`src/rtl/tru_pkg.sv`:
```
// Shared definitions for the serial 2-bit-per-cycle subtractor:
// FSM state encodings and the slice-geometry helpers.
package tru_pkg;

  typedef enum logic [1:0] {
    ST_IDLE = 2'd0,
    ST_RUN  = 2'd1,
    ST_DONE = 2'd2
  } state_e;

  localparam int SLICE_BITS = 2;

  function automatic int slices_per_word(input int w);
    return w / SLICE_BITS;
  endfunction

  // Slice counter never needs fewer than one bit, even for a single slice.
  function automatic int cnt_width(input int w);
    return (slices_per_word(w) > 1) ? $clog2(slices_per_word(w)) : 1;
  endfunction

endpackage

```
`src/rtl/tru_2bit.sv`:
```
// Combinational 2-bit subtractor slice: d = a - b - bi, bo flags a borrow
// out of the slice.
module tru_2bit (
  input  logic [1:0] a,
  input  logic [1:0] b,
  input  logic       bi,
  output logic [1:0] d,
  output logic       bo
);

  logic [2:0] diff_s;

  // Widen by one bit so the borrow appears as the MSB of the wrapped result.
  always_comb begin
    diff_s = {1'b0, a} - {1'b0, b} - {2'b00, bi};
    d      = diff_s[1:0];
    bo     = diff_s[2];
  end

endmodule

```
`src/rtl/tru_serial_ctrl.sv`:
```
// Serial subtractor D = A - B - bin, two bits per cycle LSB-first through a
// single shared tru_2bit slice, sequenced by an IDLE/RUN/DONE FSM.
module tru_serial_ctrl
  import tru_pkg::*;
#(
  parameter int W = 8
) (
  input  logic         clk,
  input  logic         rst,
  input  logic         start,
  input  logic [W-1:0] A,
  input  logic [W-1:0] B,
  input  logic         bin,
  output logic [W-1:0] D,
  output logic         bo,
  output logic         zero,
  output logic         busy,
  output logic         done
);

  localparam int             SLICES   = slices_per_word(W);
  localparam int             CW       = cnt_width(W);
  localparam logic [CW-1:0]  LAST_CNT = CW'(SLICES - 1);

  state_e         state_r;
  state_e         state_next_s;
  logic [CW-1:0]  cnt_r;
  logic [W-1:0]   a_r;
  logic [W-1:0]   b_r;
  logic           borrow_r;
  logic [1:0]     a_slice_s;
  logic [1:0]     b_slice_s;
  logic [1:0]     slice_d_s;
  logic           slice_bo_s;
  logic [W-1:0]   d_next_s;

  tru_2bit u_slice (
    .a  (a_slice_s),
    .b  (b_slice_s),
    .bi (borrow_r),
    .d  (slice_d_s),
    .bo (slice_bo_s)
  );

  // FSM state register.
  always_ff @(posedge clk) begin
    if (rst) begin
      state_r <= ST_IDLE;
    end else begin
      state_r <= state_next_s;
    end
  end

  // FSM next-state decode.
  always_comb begin
    state_next_s = state_r;
    case (state_r)
      ST_IDLE: begin
        if (start) begin
          state_next_s = ST_RUN;
        end else begin
          state_next_s = ST_IDLE;
        end
      end
      ST_RUN: begin
        if (cnt_r == LAST_CNT) begin
          state_next_s = ST_DONE;
        end else begin
          state_next_s = ST_RUN;
        end
      end
      ST_DONE: state_next_s = ST_IDLE;
      default: state_next_s = ST_IDLE;
    endcase
  end

  // Select the current operand slice from the latched operands.
  always_comb begin
    a_slice_s = 2'b00;
    b_slice_s = 2'b00;
    for (int i = 0; i < SLICES; i++) begin
      a_slice_s = (cnt_r == CW'(i)) ? a_r[SLICE_BITS*i +: SLICE_BITS] : a_slice_s;
      b_slice_s = (cnt_r == CW'(i)) ? b_r[SLICE_BITS*i +: SLICE_BITS] : b_slice_s;
    end
  end

  // Merge the slice result into the difference word at the current position.
  always_comb begin
    d_next_s = D;
    for (int i = 0; i < SLICES; i++) begin
      d_next_s[SLICE_BITS*i +: SLICE_BITS] =
        (cnt_r == CW'(i)) ? slice_d_s : D[SLICE_BITS*i +: SLICE_BITS];
    end
  end

  // Datapath registers and registered status outputs.
  always_ff @(posedge clk) begin
    if (rst) begin
      cnt_r    <= {CW{1'b0}};
      a_r      <= {W{1'b0}};
      b_r      <= {W{1'b0}};
      borrow_r <= 1'b0;
      D        <= {W{1'b0}};
      bo       <= 1'b0;
      zero     <= 1'b0;
      busy     <= 1'b0;
      done     <= 1'b0;
    end else begin
      busy <= (state_next_s == ST_RUN);
      done <= (state_next_s == ST_DONE);
      case (state_r)
        ST_IDLE: begin
          if (start) begin
            a_r      <= A;
            b_r      <= B;
            borrow_r <= bin;
            cnt_r    <= {CW{1'b0}};
            D        <= {W{1'b0}};
          end
        end
        ST_RUN: begin
          D        <= d_next_s;
          borrow_r <= slice_bo_s;
          // Counter parks on the last slice rather than wrapping.
          if (cnt_r == LAST_CNT) begin
            bo   <= slice_bo_s;
            zero <= (d_next_s == {W{1'b0}});
          end else begin
            cnt_r <= cnt_r + CW'(1);
          end
        end
        ST_DONE: begin
          cnt_r <= {CW{1'b0}};
        end
        default: begin
          cnt_r <= {CW{1'b0}};
        end
      endcase
    end
  end

endmodule

```
`config.mk`:
```
export PLATFORM = asap7
export DESIGN_NAME = tru_serial_ctrl
export DESIGN_NICKNAME = d
export VERILOG_FILES = /design/src/rtl/tru_pkg.sv /design/src/rtl/tru_2bit.sv /design/src/rtl/tru_serial_ctrl.sv
export SDC_FILE = /design/constraint.sdc
export NUM_CORES = 1
export LEC_CHECK = 0
export ABC_AREA = 1
export BUFFER_PORTS_ARGS = -buffer_cell BUFx2_ASAP7_75t_R
export CORE_ASPECT_RATIO = 0.8
export CORE_MARGIN = 0.75
export CORE_UTILIZATION = 40
export CORNER = BC
export DETAILED_ROUTE_END_ITERATION = 16
export PLACE_DENSITY = 0.71
export SKIP_CTS_REPAIR_TIMING = 1
export SYNTH_ARGS = -nofsm -noshare
export SYNTH_HDL_FRONTEND = slang
export SYNTH_SLANG_ARGS = --single-unit
```
`constraint.sdc`:
```
# times in ps, capacitances in fF
create_clock -name clk -period 900 [get_ports clk]
set_clock_uncertainty 5 [all_clocks]
set_input_delay 180 -clock clk [delete_from_list [all_inputs] [get_ports clk]]
set_output_delay 180 -clock clk [all_outputs]
set_load 1 [all_outputs]
```
==> results.md, run 1 <==
- The maximum number of pins on one net before global-route repair is 27.
- The M3 routing resource usage after global routing is 11.0%.
- The routed layout has 1781 vias.
- TritonCTS built the clock tree.
- The cell area power density is 4080 nW/um2.
- Global routing used 6.56% of the available tracks across all layers.
- Once detail routing completed, the nets flagged for antenna violations numbered 0.
- The layer with the highest usage after global routing is M2.
- The detailed-placement wirelength estimate is 353 um.
- The maximum fanout count along the critical path is 14.
- The analysis attributes to cell leakage a power of 17.2 nW.
- The share of synthesized area in the top cell type comes to 35.6%.
- Summed over all layers, the global routing overflow is 0.
- In the final timing run, aggregate negative setup slack is 0 ps.
- Together, buffers and inverters on the worst path number 2.
- The number of different library cells in the post-synthesis netlist is 29.
- The signal on the critical path passes through INVx2, NOR2x1, NAND2x1, OA211x2, FAx1, FAx1, INVx1, NAND3x1, NAND2x1, NOR2x1, AO21x1, AND2x2.
- The cell area that synthesis handed to floorplanning was 25.4 um2.
- In this run the tool buffered the top-level ports with 31 buffer cells.
- The critical path in this run is classified as reg2reg.
- The delay of the slowest cell on the worst path is 89 ps.
- The share of layout cells above drive strength 1 is 32.8%.
- The die height is 8.62 um.
- Across the run, the number of max-cap violations was 0.
- The sum of routed wire length over all layers is 463 um.
- The core region is 62.2 um2.
- The number of design rule violations left after detail routing is 0.
- Hold timing on the final database bottoms out at a slack of 41.8 ps.
- Setup repair after global routing left no endpoint under its margin.
- The register bit total from synthesis is 31.
- By area the synthesized netlist is led by DFFHQNx1, AO21x1, NOR2x1.
- The kind of cell adding the most delay to the critical path is adder cells.
- The depth of the CTS H-tree is 2.
- The transition time at the pin with the least slew margin is 125 ps.
- For this configuration, the core starts out at a cell density of 40.8%.
- Clock-pin slew was measured on the worst setup and hold paths at 21 ps.
- The number of global-route vias before repair is 1636.
- Using the TritonRoute via totals, the vias-per-cell ratio works out to 6.27.
- For this run, the number of Yosys warnings is 1.
- The biggest area contributor in the post-synthesis netlist is DFFHQNx1.
- STA classifies the critical path endpoint as a flop.
- The run finished with clean final reports.
- Leaving out fill and tap cells, the most frequent cell in the layout is BUFx2.
- The M4 capacity usage during global routing is 2.28%.
- Compared with the post-synthesis result, the final layout area differs by 11.3%.
- After synthesis, flip-flops and latches occupy 35.6% of the total area.
- The achievable clock frequency is 2520 MHz.
- The net count of the finished layout is 255.
- The number of core rows is 26.
- Before antenna repair, the detailed router went through 2 iterations.
- The number of violations reported at the end of detailed-routing iteration 0 is 28.
- The final hold violation count is 0.
- The worst voltage drop across the vdd grid is 0.766 mV.
- The number of setup violations in the final report is 0.
- The startpoint kind of the worst setup timing path is a flop.
- Dividing the synthesized area by the synthesized cell count gives 0.123 um2.
- The later-pin clock latency in the skew report is 36 ps.
- The critical path arrival is 428 ps.
- The number of clock sinks seen by CTS is 31.
- The cell sitting at the root of the clock tree is a BUFx2.
- The routed length per placed instance is 1.63 um.
- The repair_antennas step left the layout with diodes totalling 0.
- The number of filler cells placed in the layout is 345.
- The floorplan die width is 10.4 um.
- The clock period minus worst slack is 397 ps.
- The final period utilization is 44.2%.
- The final number of max-transition violations is 0.
- The clock passes through at most 2 buffers.
- The headroom to the max-slew limit is 60.9%.
- The congestion estimate from routability-driven global placement came to 0.526.
- The slowest stage of the critical path is the DFFHQNx1 cell.
- During I/O placement, the number of pins put on the boundary was 32.
- After technology mapping, the gate count stands at 207.
- The M2 layer usage reported by global route is 16.4%.
- The worst hold path belongs to the class reg2reg.
- When the netlist entered floorplanning its net count stood at 229.
- For the worst setup path, the data required time is 930 ps.
- The library cells used most frequently in the layout, excluding fill and tap cells, are BUFx2, DFFHQNx1, INVx1.
- The floorplan step defined a die boundary enclosing 89.7 um2.
- For flop-to-flop paths, the worst setup slack is 503 ps.
- The first global-routing pass estimated 756 um of wire.
- Buffers inserted during clock tree synthesis total 5.
-- flip-flops by register name (all words and copies together), names as in the netlist, 2 cells and up --
| signal | flops |
|---|---|
| D | 8 |
| a_r | 8 |
| b_r | 8 |
| cnt_r | 2 |
-- power breakdown --
group          switching (mW)  total [mW]  internal (mW)
clock                  0.0166      0.0255        0.00893
sequential            0.00287      0.0585         0.0556
combinational          0.0175      0.0310         0.0136
total                  0.0369       0.115         0.0781
-- cells by family after synthesis --
kind of cell    count (synthesis)  synth area share (%)
compound gates                 58                  24.8
flops                          31                  35.6
simple gates                   69                  26.0
buf+inv                        47                  12.0
fa+ha+maj                       2                  1.61
-- metrics by stage --
stage	cells	util [%]	total power, mW	area, um2	setup WS (ps)
finish	284	45.4	0.115	28.2	503
global route	284	45.4	0.118	28.2	487
CTS	284	45.4	0.115	28.2	503
detailed placement	278	44.7	0.0915	27.8	501
global placement	278	44.7	0.0913	27.8	509
floorplan	207	-	0.0882	25.4	556
-- worst register-to-register path, delay by kind of cell, from the launching register on --
| kind | cells | stage delay (ps) |
|---|---|---|
| AOI/OAI and AO/OA | 2 | 48 |
| adders and majority gates | 2 | 115 |
| buffers and inverters | 2 | 59 |
| DFF | 1 | 89 |
| and+or+nand+nor | 6 | 80 |
-- cells in the mapped netlist (all sizes together) --
cell type and instances:
OAI21 9, FA 2, OAI22 1, AOI21 5, DFFHQN 31, AOI22 1, NOR2 20, AND3 2
OA22 1, AO22 2, NAND3 4, INV 35, AOI221 1, NAND2 17, AO21 21, BUF 12
OR4 11, OR3 1, OA21 5, OA211 12, AND2 14
-- layout make-up --
class                      instances  area [um2]  area share [%]
multi-input combinational        129        13.3            47.1
sequential                        31        9.04            32.0
timing repair buffer              31        2.26            8.01
inverter                          35        1.68            5.94
tap                               52        1.52            5.37
clock buffer                       6       0.437            1.55
-- layer usage --
metal	vias to the layer above	wire length (um)
M7	-	0
M6	0	0
M5	0	15
M4	20	30
M3	86	193
M2	950	223
M1	725	-
-- worst paths after layout --
| check | start | cells past startpoint | to |
|---|---|---|---|
| min | bo | 2 | bo |
| min reg2reg | bo | 2 | bo |
| max | cnt_r[0] | 12 | D[5] |
| max reg2reg | cnt_r[0] | 12 | D[5] |
(Power assumes the default switching activity.)
==> run 2, diff against run 1 <==
Settings changed: ABC_AREA 1 to 0, PLACE_DENSITY 0.71 to 0.72.
Clock period 900 ps to 380 ps, I/O delays scaled along.
==> results.md, run 2 <==
- The flow ran to the end, and the final reports show no timing, DRC or antenna violations.
- The depth of the most critical reg-to-reg path came to 11 (-1).
- The worst setup path is captured at a flop.
- The post-placement worst setup slack is 55.6 ps (-445 ps).
- The leading cell type by number of instances after synthesis is DFFHQNx1.
- The sum of negative setup slack is 0 ps (unchanged).
- The final worst setup slack is 60.2 ps (-442 ps).
- The share of layout cells above drive strength 1 is 47.1% (+14 points).
- The final period utilization is 84.2% (+40 points).
- The die height is 8.22 um (-4.7%).
- The initial core utilization is 41.6% (+0.81 points).
- The number of different library cells in the post-synthesis netlist is 22 (-24%).
- The via count normalized by instance count is 6.16 (-1.7%).
- The worst endpoint required time is 412 ps (-519 ps).
- Setup repair after global routing left no endpoint under its margin.
- The worst hold path depth is 1 (-1).
- The maximum fanout count along the critical path was 12 (-2).
- The headroom to the max-slew limit is 65.3% (+4.4 points).
- The post-synth net total was 198 (-14%).
- By startpoint and endpoint, the worst setup path is classified as reg2reg.
- The number of design rule violations left after detail routing is 0 (unchanged).
- The TritonCTS clock tree is done.
- In the post-synthesis netlist, the biggest area contributors are DFFHQNx1, OA211x2, NAND2x1.
- The later-pin clock latency in the skew report is 37 ps (about the same).
- The number of setup violations in the final report is 0 (unchanged).
- In the layout the commonest cells are BUFx2, DFFHQNx1, NAND2x1, OA211x2, INVx1.
- The number of instances in the synthesized netlist is 176 (-15%).
- The depth of the CTS H-tree is 2 (unchanged).
- The clock period minus worst slack is 320 ps (-77.7 ps).
- The post-route antenna net violation count is 0 (unchanged).
- Among all flip-flop cells after synthesis, the most frequent one is DFFHQNx1.
- The routed length per placed instance is 1.48 um (-8.9%).
- The async set-reset flop share out of synthesis was 0% (unchanged).
- The library cell used most frequently in the layout, excluding fill and tap cells, is BUFx2.
- The detailed-placement wirelength estimate is 283 um (-20%).
- Clock tree synthesis selected as its root buffer the cell BUFx2.
- The total congestion overflow was 0 (unchanged).
- The largest registers in the layout are D: 8 flops, a_r: 8 flops, b_r: 8 flops.
- The antenna diode count is 0 (unchanged).
- The global-route total usage across every layer is 6.15% (-0.41 points).
- The number of core rows came to 24 (-7.7%).
- The area added between synthesis and finish is 16.5%.
- The final hold violation count is 0 (unchanged).
- The end point of the most critical hold path is borrow_r.
- The count of synthesis-stage warnings from yosys was 1 (unchanged).
- The proportion of netlist area held by the largest area contributor is 40.1% (+4.4 points).
- In this run the critical register-to-register path is launched from cnt_r[1].
- The sum of routed wire length over all layers is 380 um (-18%).
- The maximum number of pins on one net before global-route repair is 34 (+26%).
- The number of violations reported at the end of detailed-routing iteration 0 is 43 (+54%).
- The transition time at the pin with the least slew margin came to 111 ps (-14.2 ps).
- The final number of max-transition violations is 0 (unchanged).
- The first-pass iteration count of the detailed router came to 4 (+2).
- The worst flop-to-flop path endpoint is zero.
- The slack of the worst reg-to-reg path was 60 ps (-442 ps).
- The number of clock sinks seen by CTS is 31 (unchanged).
- The footprint of the flip-flops and latches is 9.04 um2 (unchanged).
- The achievable clock frequency is 3130 MHz (+24%).
- The first-pass GRT wire length is 630 um (-17%).
- The sequential element share of the synthesized area is 40.1% (+4.4 points).
- Sorting the synthesized cells by how often they occur yields DFFHQNx1, NAND2x1, OA211x2.
- The multi-input gate area in the final layout came to 11.6 um2 (-13%).
- The cell area power density is 10700 nW/um2 (+160%).
- The leakage power of the design came to 16.1 nW (-6.3%).
- The I/O pin total was 32 (unchanged).
- The register clock-pin slew on the reported worst setup and hold paths is 21 ps (about the same).
- The number of global-route vias before repair is 1483 (-9.4%).
- The number of filler cells placed in the layout is 273 (-21%).
- The post-layout net count came to 229 (-10%).
- The count of buffers inserted at the top-level ports is 31 (unchanged).
- The final weighted congestion of routability-driven global placement was 0.563 (+7.0%).
- The worst voltage drop across the vdd grid came to 2.13 mV (+180%).
- The floorplan die width is 9.90 um (-4.9%).
- The critical path arrival is 351 ps (-76 ps).
- The register bit total from synthesis is 31 (unchanged).
- The maximum clock path buffer count is 2 (unchanged).
- The overall die area was 81.3 um2 (-9.3%).
- The tightest min-delay check is of the reg2reg type.
- The total clock buffers created by CTS is 5 (unchanged).
- Summed over all instances, the cell type with the most area after synthesis is DFFHQNx1.
- The total via count in the routed design was 1578 (-11%).
- The per-instance average area after synthesis is 0.128 um2 (+4.6%).
- The area of the placeable core is 54.2 um2 (-13%).
- The post-synth design cell area is 22.6 um2 (-11%).
- The worst hold path begins at borrow_r.
- The number of maximum-capacitance constraint violations is 0 (unchanged).
- The worst setup path is launched from a flop.
[run 2: cell types whose count changed after synthesis, moves of 6 or more]
cell | previous run | this run
NOR2x1 | 19 | 3
OA211x2 | 12 | 23
OR4x1 | 11 | 0
AO21x1 | 21 | 11
INVx1 | 29 | 19
OAI21x1 | 9 | 2
OAI22x1 | 1 | 8
NAND2x1 | 17 | 23
[run 2: worst max path at each step]
stage | start | to | cells after the start
2_1_floorplan | cnt_r[1] | zero | 12
3_3_place_gp | cnt_r[1] | zero | 11
3_5_place_dp | cnt_r[1] | zero | 11
4_1_cts | cnt_r[1] | zero | 11
5_1_grt | cnt_r[1] | zero | 11
6_report | cnt_r[1] | zero | 11
[run 2: worst max-delay path, cell delays in order (launching register included)]
cell      delay (ps)
DFFHQNx1          67
INVx2             27
AO21x1            20
OR2x2             16
OA21x2            14
FAx1              25
FAx1              40
INVx1             18
OA211x2           26
OA21x2            17
OA211x2           21
OA211x2           22
[run 2: where the power goes]
| group | total, mW | internal (mW) | switching (mW) |
|---|---|---|---|
| Clock | 0.0753 | 0.0336 | 0.0417 |
| Sequential | 0.140 | 0.132 | 0.00792 |
| Combinational | 0.0655 | 0.0344 | 0.0311 |
| Total | 0.281 | 0.200 | 0.0807 |
[run 2: kinds of logic after synthesis]
logic type	Yosys count	synth area share, %
and+or+nand+nor	56	22.1
AOI/OAI and AO/OA	55	27.6
buffers and inverters	32	8.40
DFF	31	40.1
adders and majority gates	2	1.81
[run 2: cell type report]
type | instances | area share (%)
multi-input combinational | 113 | 44.2
sequential | 31 | 34.4
timing repair buffer | 34 | 9.59
tap | 48 | 5.32
inverter | 22 | 3.94
clock buffer | 8 | 2.55
[run 2: through the flow]
step           total power [mW]  util, %  hold slack (ps)  instances  area, um2
2_1_floorplan             0.200        -             40.0        176       22.6
3_3_place_gp              0.210     47.3             42.7        248       25.6
3_5_place_dp              0.210     47.3             43.3        248       25.6
5_1_grt                   0.289     48.5             42.0        256       26.3
6_report                  0.281     48.5             42.6        256       26.3
4_1_cts                   0.281     48.5             43.3        256       26.3
[run 2: routing by layer]
layer  wire, um  vias to the layer above  share of wire (%)  GRT usage (%)
M4           32                       22                8.4           2.59
M7            0                        -                  0              0
M6            0                        0                  0              0
M2          180                      814                 47           15.2
M5           13                        0                3.4           2.23
M1            -                      652                  -              -
M3          153                       90                 40           10.3
==> run 3, diff against run 2 <==
Settings changed: ABC_AREA 0 to 1, PLACE_DENSITY 0.72 to 0.71.
Clock period 380 ps to 301 ps, I/O delays scaled along.
==> results.md, run 3 (synthesized netlist as in run 1, its figures left out) <==
- The flow ran to the end, and the final reports show no timing, DRC or antenna violations.
- The number of clock sinks seen by CTS is 31 (unchanged).
- The detailed-placement wirelength estimate was 344 um (+22%).
- The worst hold path depth is 2 (+1).
- The number of core rows was 26 (+8.3%).
- The critical path arrival came to 313 ps (-39 ps).
- The sum of negative setup slack is 0 ps (unchanged).
- The leakage power of the design was 18.4 nW (+14%).
- The final weighted congestion of routability-driven global placement is 0.540 (-4.1%).
- The startpoint kind of the worst setup timing path is a flop.
- The internal power of the cells is 0.255 mW (+27%).
- The worst voltage drop across the vdd grid is 2.50 mV (+17%).
- The clock share of power was 26.0% (-0.8 points).
- The total via count in the routed design came to 1799 (+14%).
- The total congestion overflow came to 0 (unchanged).
- The routed length per placed instance is 1.57 um (+5.7%).
- The total clock buffers created by CTS is 5 (unchanged).
- The global-route total usage across every layer is 6.56% (+0.41 points).
- The floorplan die width came to 10.4 um (+5.1%).
- The depth of the CTS H-tree is 2 (unchanged).
- The depth of the most critical reg-to-reg path is 13 (+2).
- The final number of max-transition violations is 0 (unchanged).
- The cell seen most often among critical-path stages is NAND2x1.
- The count of buffers inserted at the top-level ports is 31 (unchanged).
- From synthesis to final layout, the design area changed by 15.6%.
- The net switching share of the total power is 31.2% (+2.5 points).
- The I/O pin total is 32 (unchanged).
- In the layout the commonest cells are BUFx2, DFFHQNx1, INVx1.
- The post-route antenna net violation count is 0 (unchanged).
- The beginning of the worst register-to-register path is cnt_r[1].
- The register clock-pin slew on the reported worst setup and hold paths is 22 ps (about the same).
- The number of global-route vias before repair is 1666 (+12%).
- The M4 wirelength from detailed routing is 38 um (+19%).
- The sum of routed wire length over all layers is 463 um (+22%).
- The most common cell after layout, fill and taps aside is BUFx2.
- The length of routed M3 wiring is 196 um (+28%).
- Traced cell by cell, the critical path runs through NOR2x2, NAND2x1, OA21x2, OA211x2, FAx1, FAx1, INVx1, NAND3x1, NAND2x1, NAND2x1, NOR2x1, NAND2x1, AOI21x1.
- The maximum fanout count along the critical path came to 6 (-6).
- The post-layout net count is 264 (+15%).
- The path class of the tightest hold or removal check is in2reg.
- The initial core utilization is 40.8% (-0.81 points).
- In the final layout, the registers with the most flip-flops are D: 8 flops, a_r: 8 flops, b_r: 8 flops.
- The maximum number of pins on one net before global-route repair is 27 (-21%).
- The switching power of the nets is 0.116 mW (+43%).
- The achievable clock frequency is 3480 MHz (+11%).
- The number of setup violations in the final report was 0 (unchanged).
- Setup repair after global routing could not meet its margin everywhere.
- The final hold violation count is 0 (unchanged).
- The share of power burned in registers is 46.3% (-3.5 points).
- The wire length on M2 was 209 um (+16%).
- The via count normalized by instance count was 6.10 (-1.1%).
- The class of the most critical setup path is reg2reg.
- The final period utilization was 95.5% (+11 points).
- The worst endpoint required time is 326 ps (-86 ps).
- The transition time at the pin with the least slew margin is 122 ps (+10.8 ps).
- The library cell used as clock root buffer is BUFx2.
- The later-pin clock latency in the skew report came to 37 ps (about the same).
- Among all stages on the critical path, the largest delay is contributed by DFFHQNx2.
- The number of violations reported at the end of detailed-routing iteration 0 is 31 (-28%).
- The cell area power density was 12600 nW/um2 (+18%).
- The worst setup path is captured at a flop.
- The die height came to 8.62 um (+4.9%).
- The TritonCTS clock tree is done.
- The number of design rule violations left after detail routing is 0 (unchanged).
- The first-pass iteration count of the detailed router is 4 (unchanged).
- The share of layout cells above drive strength 1 is 36.6% (-10 points).
- The part of the power in combinational logic is 27.7% (+4.4 points).
- The area of the placeable core was 62.2 um2 (+15%).
- The beginning of the worst hold path is rst.
- After detailed routing, no signal wire sits above M5.
- The overall die area is 89.7 um2 (+10%).
- For hold timing, the worst endpoint is cnt_r[0].
- The headroom to the max-slew limit is 62.0% (-3.4 points).
- The delay of the slowest cell on the worst path was 58 ps (-8 ps).
- The number of maximum-capacitance constraint violations is 0 (unchanged).
- The worst flop-to-flop path endpoint is zero.
- Among cell families on the critical path, the largest total delay comes from simple AND/OR/NAND/NOR gates.
- The first-pass GRT wire length came to 753 um (+20%).
- The maximum clock path buffer count is 2 (unchanged).
- The core utilization of the finished layout is 47.2% (-1.3 points).
- The slack of the worst reg-to-reg path is 14 ps (-47 ps).
- The total buffers and inverters traversed by the critical path is 1 (-1).
- The clock period minus worst slack is 287 ps (-32.4 ps).
- The antenna diode count is 0 (unchanged).
-- run 3: worst max path at each step --
stage	cells after the start	slack (ps)	end	from
finish	13	14	zero	cnt_r[1]
global route	12	-0.5	zero	cnt_r[1]
CTS	10	-9	D[4]	cnt_r[1]
detailed placement	11	-12	zero	cnt_r[1]
global placement	11	-5	zero	cnt_r[1]
floorplan	14	-21	zero	cnt_r[1]
-- run 3: per-stage QoR --
| step | hold slack [ps] | instance area [um2] | instances | power [mW] | setup slack, ps |
|---|---|---|---|---|---|
| 5_1_grt | 28.6 | 29.3 | 295 | 0.382 | -0.511 |
| 6_report | 29.6 | 29.3 | 295 | 0.370 | 13.6 |
| 3_5_place_dp | 42.0 | 28.4 | 284 | 0.277 | -12.0 |
| 4_1_cts | 28.8 | 29.1 | 292 | 0.369 | -8.77 |
| 2_1_floorplan | 39.1 | 25.4 | 207 | 0.264 | -20.9 |
| 3_3_place_gp | 41.4 | 28.4 | 284 | 0.278 | -5.39 |
-- run 3: layout make-up --
class | instances | area [um2]
Fill cell | 343 | 32.8
Multi-Input combinational cell | 129 | 13.4
Sequential cell | 31 | 9.05
Timing Repair Buffer | 40 | 3.05
Inverter | 35 | 1.68
Tap cell | 52 | 1.52
Clock buffer | 8 | 0.671
-- run 3: layer usage --
| layer | vias up | GRT usage [%] |
|---|---|---|
| M1 | 745 | - |
| M2 | 942 | 15.8 |
| M3 | 92 | 10.9 |
| M4 | 20 | 2.68 |
| M5 | 0 | 2.95 |
| M6 | 0 | 0 |
| M7 | - | 0 |
-- run 3: power groups by stage --
stage | Sequential (mW) | Clock (mW) | Combinational [mW]
after floorplan | 0.177 | 0 | 0.0866
after global placement | 0.178 | 0 | 0.100
after detailed placement | 0.178 | 0 | 0.0999
after CTS | 0.172 | 0.0969 | 0.100
after global routing | 0.172 | 0.102 | 0.108
final | 0.172 | 0.0962 | 0.103
